File: config.mk
export PLATFORM = asap7
export DESIGN_NAME = prog_loader
export DESIGN_NICKNAME = d
export VERILOG_FILES = /design/src/rtl/prog_loader_pkg.sv /design/src/rtl/prog_loader_asm.sv /design/src/rtl/prog_loader.sv
export SDC_FILE = /design/constraint.sdc
export NUM_CORES = 1
export LEC_CHECK = 0
export ABC_CLOCK_PERIOD_IN_PS = 188
export BUFFER_PORTS_ARGS = -buffer_cell BUFx2_ASAP7_75t_R
export CAP_MARGIN = 15
export CORE_ASPECT_RATIO = 0.5
export CORE_MARGIN = 1
export CORE_UTILIZATION = 40
export CORNER = BC
export CTS_CLUSTER_SIZE = 20
export DETAILED_ROUTE_END_ITERATION = 8
export REMOVE_ABC_BUFFERS = 1
export SLEW_MARGIN = 20
export SYNTH_ARGS = -nofsm -noshare
export SYNTH_HDL_FRONTEND = slang
export SYNTH_SLANG_ARGS = --single-unit
File: constraint.sdc
# times in ps, capacitances in fF
create_clock -name clk -period 188 [get_ports clk]
set_clock_uncertainty 15 [all_clocks]
set_input_delay 37.6 -clock clk [delete_from_list [all_inputs] [get_ports clk]]
set_output_delay 37.6 -clock clk [all_outputs]
set_load 2 [all_outputs]
File: src/rtl/prog_loader_pkg.sv
// Shared definitions for the program loader: FSM states, word geometry and byte lanes.
// Latency: n/a (types and constants only).
// Backpressure: n/a.
//
// Byte lanes follow the instruction layout {opcode[7:0], operand[15:0]}; the stream
// delivers the opcode byte first, then the operand high byte, then the operand low byte.
package prog_loader_pkg;

  localparam int BYTES_PER_WORD = 3;
  localparam int WORD_BITS      = BYTES_PER_WORD * 8;

  // Bit position of each stream byte inside the assembled word.
  localparam int OPCODE_LSB     = 16;  // byte0 -> word[23:16]
  localparam int OPERAND_HI_LSB = 8;   // byte1 -> word[15:8]
  localparam int OPERAND_LO_LSB = 0;   // byte2 -> word[7:0]

  typedef enum logic [2:0] {
    ST_IDLE  = 3'd0,
    ST_RECV  = 3'd1,
    ST_WRITE = 3'd2,
    ST_CHK   = 3'd3,
    ST_DONE  = 3'd4
  } state_e;

endpackage

File: src/rtl/prog_loader_asm.sv
// Packs three stream bytes (MSB first) into one instruction word using a 2-bit lane counter.
// Latency: a byte shifted in is visible on word the following cycle.
// Backpressure: none; the caller only asserts shift when a byte is actually accepted.
//
// Ports: clk, rst_n (sync, active low), clr (restart at byte0), shift (accept in_data),
//        in_data (stream byte), word (assembled word), full (this shift completes the word).
module prog_loader_asm
  import prog_loader_pkg::*;
(
  input  logic                 clk,
  input  logic                 rst_n,
  input  logic                 clr,
  input  logic                 shift,
  input  logic [7:0]           in_data,
  output logic [WORD_BITS-1:0] word,
  output logic                 full
);

  localparam logic [1:0] LAST_LANE = 2'(BYTES_PER_WORD - 1);

  logic [WORD_BITS-1:0] word_q, word_d;
  logic [1:0]           lane_q, lane_d;

  always_comb begin
    word_d = word_q;
    lane_d = lane_q;
    if (clr) begin
      word_d = '0;
      lane_d = '0;
    end else if (shift) begin
      case (lane_q)
        2'd0:    word_d[OPCODE_LSB +: 8]     = in_data;
        2'd1:    word_d[OPERAND_HI_LSB +: 8] = in_data;
        2'd2:    word_d[OPERAND_LO_LSB +: 8] = in_data;
        default: ;
      endcase
      lane_d = (lane_q == LAST_LANE) ? 2'd0 : lane_q + 2'd1;
    end
  end

  always_ff @(posedge clk) begin
    if (!rst_n) begin
      word_q <= '0;
      lane_q <= '0;
    end else begin
      word_q <= word_d;
      lane_q <= lane_d;
    end
  end

  assign word = word_q;
  // Combinational so the FSM can leave RECV on the same edge that captures byte2.
  assign full = shift && !clr && (lane_q == LAST_LANE);

endmodule

File: src/rtl/prog_loader.sv
// Loads a byte stream into program memory as 24-bit words at consecutive addresses, holding the CPU in reset meanwhile.
// Latency: 3 accept cycles + 1 write cycle per word; done pulses the cycle after the last write (after CHK if enabled).
// Backpressure: in_ready is high only in RECV (and CHK); the stream must hold a byte until in_valid && in_ready.
//
// Optional feature macro: PROG_LOADER_CHECKSUM_EN (trailing checksum byte, err flag).
// Ports: clk, rst_n (sync, active low); start/base_addr/word_count request a load; abort cancels it;
//        in_data/in_valid/in_ready byte stream; mem_we/mem_addr/mem_wdata memory write port;
//        busy/cpu_hold load in progress; done completion pulse; err checksum mismatch (sticky).
module prog_loader
  import prog_loader_pkg::*;
#(
  parameter int RAM_WORD_WIDTH = WORD_BITS,
  parameter int RAM_ADDR_BITS  = 8
) (
  input  logic                      clk,
  input  logic                      rst_n,
  input  logic                      start,
  input  logic [RAM_ADDR_BITS-1:0]  base_addr,
  input  logic [RAM_ADDR_BITS:0]    word_count,
  input  logic                      abort,
  input  logic [7:0]                in_data,
  input  logic                      in_valid,
  output logic                      in_ready,
  output logic                      mem_we,
  output logic [RAM_ADDR_BITS-1:0]  mem_addr,
  output logic [RAM_WORD_WIDTH-1:0] mem_wdata,
  output logic                      busy,
  output logic                      cpu_hold,
  output logic                      done,
  output logic                      err
);

  localparam logic [RAM_ADDR_BITS-1:0] ADDR_ONE = 1;
  localparam logic [RAM_ADDR_BITS:0]   REM_ONE  = 1;

  state_e                    state_q, state_d;
  logic [RAM_ADDR_BITS-1:0]  addr_q, addr_d;
  logic [RAM_ADDR_BITS:0]    rem_q, rem_d;
  logic [RAM_ADDR_BITS-1:0]  mem_addr_q, mem_addr_d;
  logic [RAM_WORD_WIDTH-1:0] mem_wdata_q, mem_wdata_d;
`ifdef PROG_LOADER_CHECKSUM_EN
  logic [7:0]                sum_q, sum_d;
  logic                      err_q, err_d;
`endif

  logic                      asm_clr;
  logic                      asm_shift;
  logic [WORD_BITS-1:0]      asm_word;
  logic                      asm_full;

  prog_loader_asm u_asm (
    .clk     (clk),
    .rst_n   (rst_n),
    .clr     (asm_clr),
    .shift   (asm_shift),
    .in_data (in_data),
    .word    (asm_word),
    .full    (asm_full)
  );

  always_comb begin
    state_d     = state_q;
    addr_d      = addr_q;
    rem_d       = rem_q;
    mem_addr_d  = mem_addr_q;
    mem_wdata_d = mem_wdata_q;
    asm_clr     = 1'b0;
    asm_shift   = 1'b0;
`ifdef PROG_LOADER_CHECKSUM_EN
    sum_d       = sum_q;
    err_d       = err_q;
`endif

    case (state_q)
      ST_IDLE: begin
        if (start) begin
          asm_clr = 1'b1;
`ifdef PROG_LOADER_CHECKSUM_EN
          sum_d   = '0;
          err_d   = 1'b0;
`endif
          if (word_count != '0) begin
            addr_d  = base_addr;
            rem_d   = word_count;
            state_d = ST_RECV;
          end else begin
            state_d = ST_DONE;
          end
        end
      end

      ST_RECV: begin
        // Abort wins over a byte offered in the same cycle; the partial word is dropped.
        if (abort) begin
          asm_clr = 1'b1;
          state_d = ST_IDLE;
        end else if (in_valid) begin
          asm_shift = 1'b1;
`ifdef PROG_LOADER_CHECKSUM_EN
          sum_d     = sum_q + in_data;
`endif
          if (asm_full) begin
            state_d = ST_WRITE;
          end
        end
      end

      ST_WRITE: begin
        // Capture what is being written so the port holds it once we leave WRITE.
        mem_addr_d  = addr_q;
        mem_wdata_d = asm_word;
        addr_d      = addr_q + ADDR_ONE;
        rem_d       = rem_q - REM_ONE;
        if (abort) begin
          state_d = ST_IDLE;
        end else if (rem_q == REM_ONE) begin
`ifdef PROG_LOADER_CHECKSUM_EN
          state_d = ST_CHK;
`else
          state_d = ST_DONE;
`endif
        end else begin
          state_d = ST_RECV;
        end
      end

`ifdef PROG_LOADER_CHECKSUM_EN
      ST_CHK: begin
        if (abort) begin
          state_d = ST_IDLE;
        end else if (in_valid) begin
          err_d   = (in_data != sum_q);
          state_d = ST_DONE;
        end
      end
`endif

      ST_DONE: state_d = ST_IDLE;

      default: state_d = ST_IDLE;
    endcase
  end

  always_ff @(posedge clk) begin
    if (!rst_n) begin
      state_q     <= ST_IDLE;
      addr_q      <= '0;
      rem_q       <= '0;
      mem_addr_q  <= '0;
      mem_wdata_q <= '0;
`ifdef PROG_LOADER_CHECKSUM_EN
      sum_q       <= '0;
      err_q       <= 1'b0;
`endif
    end else begin
      state_q     <= state_d;
      addr_q      <= addr_d;
      rem_q       <= rem_d;
      mem_addr_q  <= mem_addr_d;
      mem_wdata_q <= mem_wdata_d;
`ifdef PROG_LOADER_CHECKSUM_EN
      sum_q       <= sum_d;
      err_q       <= err_d;
`endif
    end
  end

  assign mem_we    = (state_q == ST_WRITE);
  assign mem_addr  = mem_we ? addr_q : mem_addr_q;
  assign mem_wdata = mem_we ? asm_word : mem_wdata_q;
  assign in_ready  = (state_q == ST_RECV) || (state_q == ST_CHK);
  assign busy      = (state_q == ST_RECV) || (state_q == ST_WRITE) || (state_q == ST_CHK);
  assign cpu_hold  = busy;
  assign done      = (state_q == ST_DONE);
`ifdef PROG_LOADER_CHECKSUM_EN
  assign err       = err_q;
`else
  assign err       = 1'b0;
`endif

endmodule

==> impl_metrics.toml, run 1 <==
[timing]
period_share = 1.27
finalMaxSlewViolations = 0
clock.fmax_mhz = 4170
setup_violations = 70
hold_ws_ps = 1.97
max_slew.worst_pin.slew_ps = 69.4
rsz0062_at_grt = "true"
final_hold_viol_count = 0
period_needed_ps = 240
slew_headroom = 0.783
fin_ws_ps = -51.7

[setup_path]
critPathLaunchType = "register"
rr_startpoint = "state_q[2]"
crit_required_ps = 135
r2r_end = "u_asm.word[14]"
reg2reg_depth = 8
cp_max_fo = 6
r2r_slack_ps = -29
cp_data_arrival_time_ps = 187
path_class = "register to primary output"
endpoint_kind = "primary output"

[drt]
num_vias = 4230
wl_per_cell_um = 2.01
drc_errors = 0
ant_nets = 0
drt_first_pass_iters = 2
wirelength_mm = 1.17
drt-initial-drc-count = 90
vias_per_cell = 7.27

[die]
chipWidth_um = 18.4
io_pins = 68
core-area_sq_um = 133
dieArea_sq_um = 188
initial_core_util = 0.406
rows = 30
dieHeight_um = 10.2

[flow_run]
drv_cap = 0

[clock_network]
clock_path_buffers = 2
cts_tree = "done"
htree_levels = 3
cts_num_sinks = 78
insertion_delay_ps = 48
clkTransAtPathRegs_ps = 20
cts_root_buffer = "BUFx4"
cts_inserted_buffers = 9

[power]
finalPower_w = 0.00129
p_per_area_nw_per_um2 = 18900
p_leak_nw = 51.0
ir_drop_mv = 5.56

[synth]
avgSynthCellArea_sq_um = 0.133
netlist_instances = 404
synth_top_cell_by_area = "DFFHQNx1"
synthTopCellsByArea = "DFFHQNx1 42%, AOI21x1 8.7%, AND3x1 7.0%, AND2x2 6.7%, OA211x2 6.1%"
seq_area_frac_synth = 0.422
synth-seq-cells = 78
yosys_warnings = 1
yosysUniqueCellTypes = 29
synthDominantCellAreaShare = 0.422
syn_area_sq_um = 53.8

[min_path]
min_to = "rem_q[3]"
hold_class = "primary input to register"
hp-start = "word_count[3]"
worstHoldPathCells = 4

[placed_design]
dp_hpwl_um = 774
gp_congestion = 0.554
portBuffers = 66

[global_route]
overflow = 0
grt_max_degree = 27
grt_pass1_vias = 3981
grt_usage = 0.0764
grt_pass1_wl_mm = 1.86

[layout]
layout_common_cells = "78 x DFFHQNx1, 62 x BUFx3, 45 x BUFx2, 40 x AND3x1, 40 x AOI21x1"
drive_gt1_frac = 0.483
diodes = 0
syn_to_final_growth_pct = 27.0
final_common_cell = "DFFHQNx1"
fin_nets = 548

[run_status]
status = "finished, violations left"
violations = "setup timing"
[sequential cells by signal (all words and copies together) (netlist names)]
name / cells
state_q: 3
addr_q: 8
u_asm.lane_q: 2
mem_addr_q: 8
mem_wdata_q: 24
u_asm.word: 24
rem_q: 9
[routing by layer]
layer	track usage	up-vias	wire (um)
M5	0.0206	0	42
M6	0	0	0
M1	-	1645	-
M7	0	-	0
M4	0.0236	54	83
M3	0.143	209	525
M2	0.184	2322	515
[cells in the mapped netlist, drive strengths merged]
| library cell | count |
|---|---|
| OA211 | 28 |
| OR2 | 5 |
| AND4 | 6 |
| DFFHQN | 78 |
| OR4 | 4 |
| NAND2 | 35 |
| INV | 19 |
| AND5 | 1 |
| AND3 | 43 |
| AOI21 | 40 |
| OA21 | 11 |
| AO22 | 3 |
| OAI21 | 2 |
| OR3 | 8 |
| NOR2 | 7 |
| AO21 | 25 |
| OA31 | 1 |
| AND2 | 41 |
| TIELO | 1 |
| BUF | 33 |
| AO32 | 13 |
[cell type report]
class | count | area (sq um)
clock buffers | 12 | 1.66
clock inverters | 3 | 0.292
fillers | 691 | 64.2
inverters | 19 | 0.977
multi-input cells | 274 | 27.8
flip-flops and latches | 78 | 22.7
well taps | 60 | 1.75
tie cells | 1 | 0.0437
repair buffers | 135 | 13.1
[critical path: stages (launching register included)]
cell      delay, ps
DFFHQNx1         44
AND2x4           21
NAND2x2          15
BUFx6f           19
NAND2x1           7
OA21x2           17
BUFx3            14
[how the worst max path moves through the flow]
stage / startpoint / endpoint / slack [ps] / cells after the start
after CTS: state_q[0] / mem_addr[3] / -51 / 5
final: state_q[0] / mem_addr[6] / -52 / 6
after detailed placement: state_q[1] / mem_wdata[9] / -19 / 5
after floorplan: state_q[1] / addr_q[3] / -183 / 6
after global placement: state_q[1] / mem_wdata[9] / -16 / 5
after global routing: state_q[0] / mem_addr[6] / -58 / 6
[what timing repair did]
action                                  in CTS  in global routing
resized for setup                           59                 26
pin swaps                                   11                 11
hold endpoints to repair                    26                  0
gates cloned                                 5                  2
hold buffers                                 9                  0
endpoints found under the setup margin      71                 74
setup buffers                                9                  5
[per-stage QoR]
step	setup WS, ps	TNS (ps)	instances	cell area (sq um)	utilization
global route	-58.5	-2574	582	68.4	0.516
floorplan	-183	-11807	371	50.7	-
finish	-51.7	-2217	582	68.4	0.516
global placement	-16.4	-670	538	61.5	0.464
detailed placement	-19.2	-789	538	61.5	0.464
CTS	-51.1	-2137	576	66.9	0.505
[kinds of logic (layout without fill, tap and decap cells)]
kind of cell,after synthesis,count (layout),share of synthesized area
compound gates,123,124,0.253
flops,78,78,0.422
buf+inv,52,169,0.0737
other cells,1,1,0.000812
simple gates,150,150,0.250
[report_power, final]
group / leakage (nW) / internal [W] / switching [W] / total (W)
clock: 1.64 / 0.000240 / 0.000240 / 0.000480
sequential: 12.8 / 0.000637 / 0.00000985 / 0.000647
combinational: 36.6 / 0.0000857 / 0.0000807 / 0.000166
total: 51.0 / 0.000962 / 0.000331 / 0.00129
Note: power is estimated with default switching activity, not from simulation.
==> inputs of run 2 (changes only) <==
--- a/config.mk
+++ b/config.mk
@@ -18,4 +18,6 @@
 export SLEW_MARGIN = 20
 export SYNTH_ARGS = -nofsm -noshare
 export SYNTH_HDL_FRONTEND = slang
+export SYNTH_HIERARCHICAL = 1
+export SYNTH_MINIMUM_KEEP_SIZE = 0
 export SYNTH_SLANG_ARGS = --single-unit
==> run 2 against run 1 <==
  * Sequential share of layout area down 1.9 points
  * Core utilization up 2.5 points
  * Critical path type unchanged
  * The flow still finishes with violations (setup timing)
  * Largest cell class unchanged
  * Critical path depth up 1
  * Combinational power up 12%
  * Final area up 6.0%
  * Total power up 3.2%
  * Flip-flop and latch count unchanged
==> impl_metrics.toml, run 2 <==
[run_status]
status = "finished, violations left"
violations = "setup timing"

[setup_path]
cp_data_arrival_time_ps = 201
rr_startpoint = "state_q[2]"
crit_start = "state_q[0]"
cp_cell_sequence = "AND2x4, NAND2x2, BUFx3, BUFx12f, BUFx3, AOI21x1, BUFx3"
cpMostUsedCell = "BUFx3"
r2r_end = "state_q[0]"
cp_max_fo = 16
critPathLaunchType = "register"
slowest_delay_ps = 42
reg2reg_depth = 10
cp_slowest_cell = "DFFHQNx1"
r2r_slack_ps = -33
endpoint_kind = "primary output"
path_class = "register to primary output"
crit_required_ps = 135
worst-path-buf-inv = 4
cp_top_family = "buffers and inverters"

[global_route]
grt_pass1_wl_mm = 1.89
grt_usage = 0.0758
overflow = 0
grt_pass1_vias = 4022
grt_max_degree = 41

[synth]
yosys_warnings = 33
synth_ff_type = "DFFHQNx1"
synthTopCellsByArea = "DFFHQNx1 41%, AND2x2 7.8%, OA211x2 7.2%, AO21x1 6.7%, NOR2x1 5.7%"
syn_area_sq_um = 55.0
avgSynthCellArea_sq_um = 0.126
synth_top_cell_by_area = "DFFHQNx1"
synthDominantCellAreaShare = 0.413
synthArstFlopShare = 0
synth.most_common_cell = "DFFHQNx1"
ys_top_cells_by_count = "78 x DFFHQNx1, 49 x AND2x2, 46 x INVx1, 42 x AO21x1, 36 x NOR2x1"
seq_area_frac_synth = 0.413
yosysUniqueCellTypes = 34
synth-seq-cells = 78
netlist_instances = 438

[die]
chipWidth_um = 18.6
dieHeight_um = 10.3
io_pins = 68
dieArea_sq_um = 191
rows = 30
initial_core_util = 0.411
core-area_sq_um = 134

[drt]
num_vias = 4261
drt_first_pass_iters = 4
wirelength_mm = 1.19
drc_errors = 0
wl_per_cell_um = 1.88
drt-initial-drc-count = 145
vias_per_cell = 6.73
ant_nets = 0

[clock_network]
cts_tree = "done"
clkTransAtPathRegs_ps = 19
clock_path_buffers = 2
cts_root_buffer = "BUFx4"
cts_inserted_buffers = 9
htree_levels = 3
insertion_delay_ps = 48
cts_num_sinks = 78

[placed_design]
dpl_cell_area_sq_um = 64.5
dp_hpwl_um = 818
dpl_worst_slack_ps = -39.1
portBuffers = 66
place_inst = 590
gp_congestion = 0.548

[min_path]
worstHoldPathCells = 3
min_to = "addr_q[2]"
hold_class = "primary input to register"
hp-start = "base_addr[2]"

[timing]
slew_headroom = 0.830
clock.fmax_mhz = 3940
fin_tns_setup_ps = -3174
fin_ws_ps = -65.6
max_slew.worst_pin.slew_ps = 54.4
finalMaxSlewViolations = 0
final_hold_viol_count = 0
period_needed_ps = 254
rsz0062_at_grt = "true"
period_share = 1.35
setup_violations = 83

[power]
p_leak_nw = 55.2
ir_drop_mv = 7.72
p_per_area_nw_per_um2 = 18400
finalPower_w = 0.00133

[layout]
diodes = 0
drive_gt1_frac = 0.520
final_common_cell = "BUFx3"
fin_area_sq_um = 72.4
layout_common_cells = "81 x BUFx3, 78 x DFFHQNx1, 45 x AND2x2, 44 x INVx1, 42 x AO21x1"
fin_nets = 599
fill_cells = 712
final_cells = 633
syn_to_final_growth_pct = 31.7

[flow_run]
drv_cap = 0
==> run 2: cell count changes after synthesis, moves of 5 or more <==
cell,delta
AND2x2,+8
AND3x1,-28
AO21x1,+17
AOI21x1,-34
INVx1,+28
NAND2x1,-23
NOR2x1,+29
OA211x2,+6
OA21x2,+5
OR3x1,+8
OR4x1,+7
==> run 2: how the worst max path moves through the flow <==
stage                     slack, ps  cells past startpoint            end
after floorplan                -135                      6       rem_q[6]
after global placement          -36                      6       rem_q[8]
after detailed placement        -39                      6       rem_q[8]
after CTS                       -63                      6  mem_wdata[10]
after global routing            -71                      7  mem_wdata[13]
final                           -66                      7    mem_addr[6]
==> run 2: per-stage QoR <==
step	util	hold slack [ps]
after floorplan	-	22.1
after detailed placement	0.482	31.9
after global routing	0.541	3.40
after global placement	0.482	31.8
after CTS	0.528	3.95
final	0.541	5.26
==> run 2: worst reg2reg max path: stages (launching register included) <==
cell      delay [ps]
DFFHQNx1          43
BUFx3             18
INVx2              6
OR4x1             31
NOR2x1            18
NAND2x2           10
OR3x1             22
INVx1              9
AO21x1            19
OAI21x1            9
OA211x2           22
==> run 2: layout make-up <==
| type | count | area (sq um) | share of cell area |
|---|---|---|---|
| tie cells | 1 | 0.0437 | 0.000604 |
| repair buffers | 147 | 14.2 | 0.196 |
| clock buffers | 12 | 1.82 | 0.0252 |
| inverters | 50 | 2.36 | 0.0326 |
| multi-input cells | 281 | 29.2 | 0.403 |
| flip-flops and latches | 78 | 22.7 | 0.314 |
| well taps | 60 | 1.75 | 0.0242 |
| clock inverters | 3 | 0.262 | 0.00362 |
| repair inverters | 1 | 0.0583 | 0.000805 |
==> run 2: metal layers <==
layer	part of all wire	track usage	wire length, um
M7	0	0	0
M6	0	0	0
M5	0.036	0.0241	43
M4	0.071	0.0250	84
M3	0.47	0.141	554
M2	0.43	0.181	505
==> run 2: cell families (layout without fill, tap and decap cells) <==
kind of cell | Yosys count | count (layout) | synth area share
AO/OA/AOI/OAI | 116 | 116 | 0.222
AND/OR/NAND/NOR | 164 | 165 | 0.279
buffers and inverters | 79 | 213 | 0.0845
other | 1 | 1 | 0.000795
flip-flops | 78 | 78 | 0.413
==> run 2: where the power goes <==
group | total, W | switching (W) | internal, W
clock network | 0.000501 | 0.000234 | 0.000267
logic | 0.000186 | 0.0000838 | 0.000102
registers | 0.000648 | 0.00000980 | 0.000638
==> run 2: timing repair <==
action	in CTS	in global routing
pin swaps	36	19
gates cloned	5	1
endpoints found under the setup margin	83	83
setup buffers	12	13
hold buffers	2	0
endpoints found under the hold margin	2	0
gates resized for setup	65	25
==> inputs of run 3 (changes only) <==
--- a/config.mk
+++ b/config.mk
@@ -14,6 +14,8 @@
 export CORNER = BC
 export CTS_CLUSTER_SIZE = 20
 export DETAILED_ROUTE_END_ITERATION = 8
+export GPL_TIMING_DRIVEN = 0
+export PLACE_DENSITY_LB_ADDON = 0.08
 export REMOVE_ABC_BUFFERS = 1
 export SLEW_MARGIN = 20
 export SYNTH_ARGS = -nofsm -noshare
==> run 3 against run 2 <==
  * The flow still finishes with violations (setup timing)
  * Core utilization is 3.2 points lower
  * Largest cell class unchanged
  * Wire length is 2.9% higher
  * Setup slack worse by 1.0 ps
  * Sequential power hardly changed
  * Worst hold slack got worse by 1.4 ps
  * Clock power up 27%
  * Combinational power decreased by 22%
  * Critical path depth unchanged
  * Flip-flop and latch count unchanged
  * Register-to-register slack worse by 27 ps
  * Non-clock buffer count fell by 51
==> impl_metrics.toml, run 3 (synthesis gave the netlist of run 2 again) <==
[power]
ir_drop_mv = 9.61
clock_power_share = 0.444
netSwitchingFraction = 0.236
p_leak_nw = 50.0
p_sw_w = 0.000338
pwr-share-comb = 0.101
power.internal_w = 0.00109
seqPwrFrac = 0.455
finalPower_w = 0.00143
p_per_area_nw_per_um2 = 21000

[timing]
finalMaxSlewViolations = 0
period_needed_ps = 255
fin_ws_ps = -66.6
clock.fmax_mhz = 3930
max_slew.worst_pin.slew_ps = 157
fin_tns_setup_ps = -4268
rsz0062_at_grt = "true"
hold_ws_ps = 3.90
slew_headroom = 0.510
final_hold_viol_count = 0
setup_violations = 83
period_share = 1.35

[clock_network]
clock_path_buffers = 2
htree_levels = 3
cts_num_sinks = 78
cts_root_buffer = "BUFx4"
clkTransAtPathRegs_ps = 20
cts_inserted_buffers = 9
insertion_delay_ps = 48
cts_tree = "done"

[layout]
final_common_cell = "DFFHQNx1"
multi_input_area_sq_um = 29.1
layout_common_cells = "75 x DFFHQNx1, 48 x AND2x2, 45 x INVx1, 43 x BUFx3, 42 x AO21x1"
fin_nets = 554
diodes = 0
fin_area_sq_um = 68.2
fill_cells = 726
drive_gt1_frac = 0.486
syn_to_final_growth_pct = 23.9
register_area_sq_um = 22.8
post-route-util = 0.509

[placed_design]
gp_congestion = 0.538
portBuffers = 66
dp_hpwl_um = 714
dpl_cell_area_sq_um = 59.2

[die]
core-area_sq_um = 134
rows = 30
io_pins = 68
dieHeight_um = 10.3
initial_core_util = 0.411
chipWidth_um = 18.6
dieArea_sq_um = 191

[drt]
drc_errors = 0
num_vias = 4181
ant_nets = 0
wl_per_cell_um = 2.07
drt-initial-drc-count = 138
vias_per_cell = 7.10
drt_first_pass_iters = 2
wirelength_mm = 1.22

[setup_path]
reg2reg_depth = 10
cp_data_arrival_time_ps = 202
r2r_slack_ps = -59
rr_startpoint = "state_q[1]"
path_class = "register to primary output"
r2r_end = "u_asm/word[20]"
endpoint_kind = "primary output"
cp_max_fo = 8
critPathLaunchType = "register"
crit_required_ps = 135

[global_route]
grt_max_degree = 58
grt_pass1_wl_mm = 1.89
grt_pass1_vias = 3794
overflow = 0
grt_usage = 0.0779

[flow_run]
drv_cap = 0

[run_status]
violations = "setup timing"
status = "finished, violations left"

[min_path]
hold_class = "primary input to register"
hp-start = "base_addr[1]"
min_to = "addr_q[1]"
worstHoldPathCells = 3
run 3: metrics by stage:
step / worst slack (ps) / instances
after floorplan: -135 / 409
after global placement: -183 / 535
after detailed placement: -182 / 535
after CTS: -65.4 / 580
after global routing: -74.0 / 589
final: -66.6 / 589
run 3: area by class of cell:
type / count / area share
Inverter: 50 / 0.0361
Sequential cell: 78 / 0.334
Tap cell: 60 / 0.0257
Timing Repair inverter: 5 / 0.00920
Clock buffer: 14 / 0.0379
Multi-Input combinational cell: 283 / 0.427
Clock inverter: 2 / 0.00342
Tie cell: 1 / 0.000642
Timing Repair Buffer: 96 / 0.126
run 3: metal layers:
metal | routed length [um] | track usage | vias to the layer above
M5 | 32 | 0.0189 | 0
M3 | 546 | 0.139 | 229
M1 | - | - | 1669
M7 | 0 | 0 | -
M2 | 535 | 0.194 | 2233
M6 | 0 | 0 | 0
M4 | 106 | 0.0310 | 50
run 3: how the worst max path moves through the flow:
stage | start | end | slack, ps | cells after the start
2_1_floorplan | state_q[1] | rem_q[6] | -135 | 6
3_3_place_gp | state_q[1] | mem_wdata[15] | -183 | 5
3_5_place_dp | state_q[1] | mem_wdata[10] | -182 | 5
4_1_cts | state_q[0] | mem_wdata[5] | -65 | 7
5_1_grt | state_q[0] | mem_wdata[11] | -74 | 7
6_report | state_q[1] | mem_wdata[5] | -67 | 7
run 3: timing repair:
item	CTS	global route
pin swaps	7	21
endpoints found under the hold margin	1	0
gates cloned	9	1
hold buffers	1	0
endpoints found under the setup margin	115	83
gates resized for setup	78	21
setup buffers	19	9
run 3: worst max-delay path, cell delays in order (launching register included):
cell	delay, ps
DFFHQNx2	52
INVx5	10
NAND2x2	10
BUFx6f	18
INVx8	13
NOR2x1	9
AO21x1	19
BUFx3	15
run 3: power by group through the flow:
stage	Clock, W	Sequential (W)	Combinational (W)
final	0.000636	0.000651	0.000145
after global routing	0.000660	0.000652	0.000152
after CTS	0.000642	0.000651	0.000135
after detailed placement	0	0.000677	0.000124
after global placement	0	0.000677	0.000125
after floorplan	0	0.000675	0.0000869
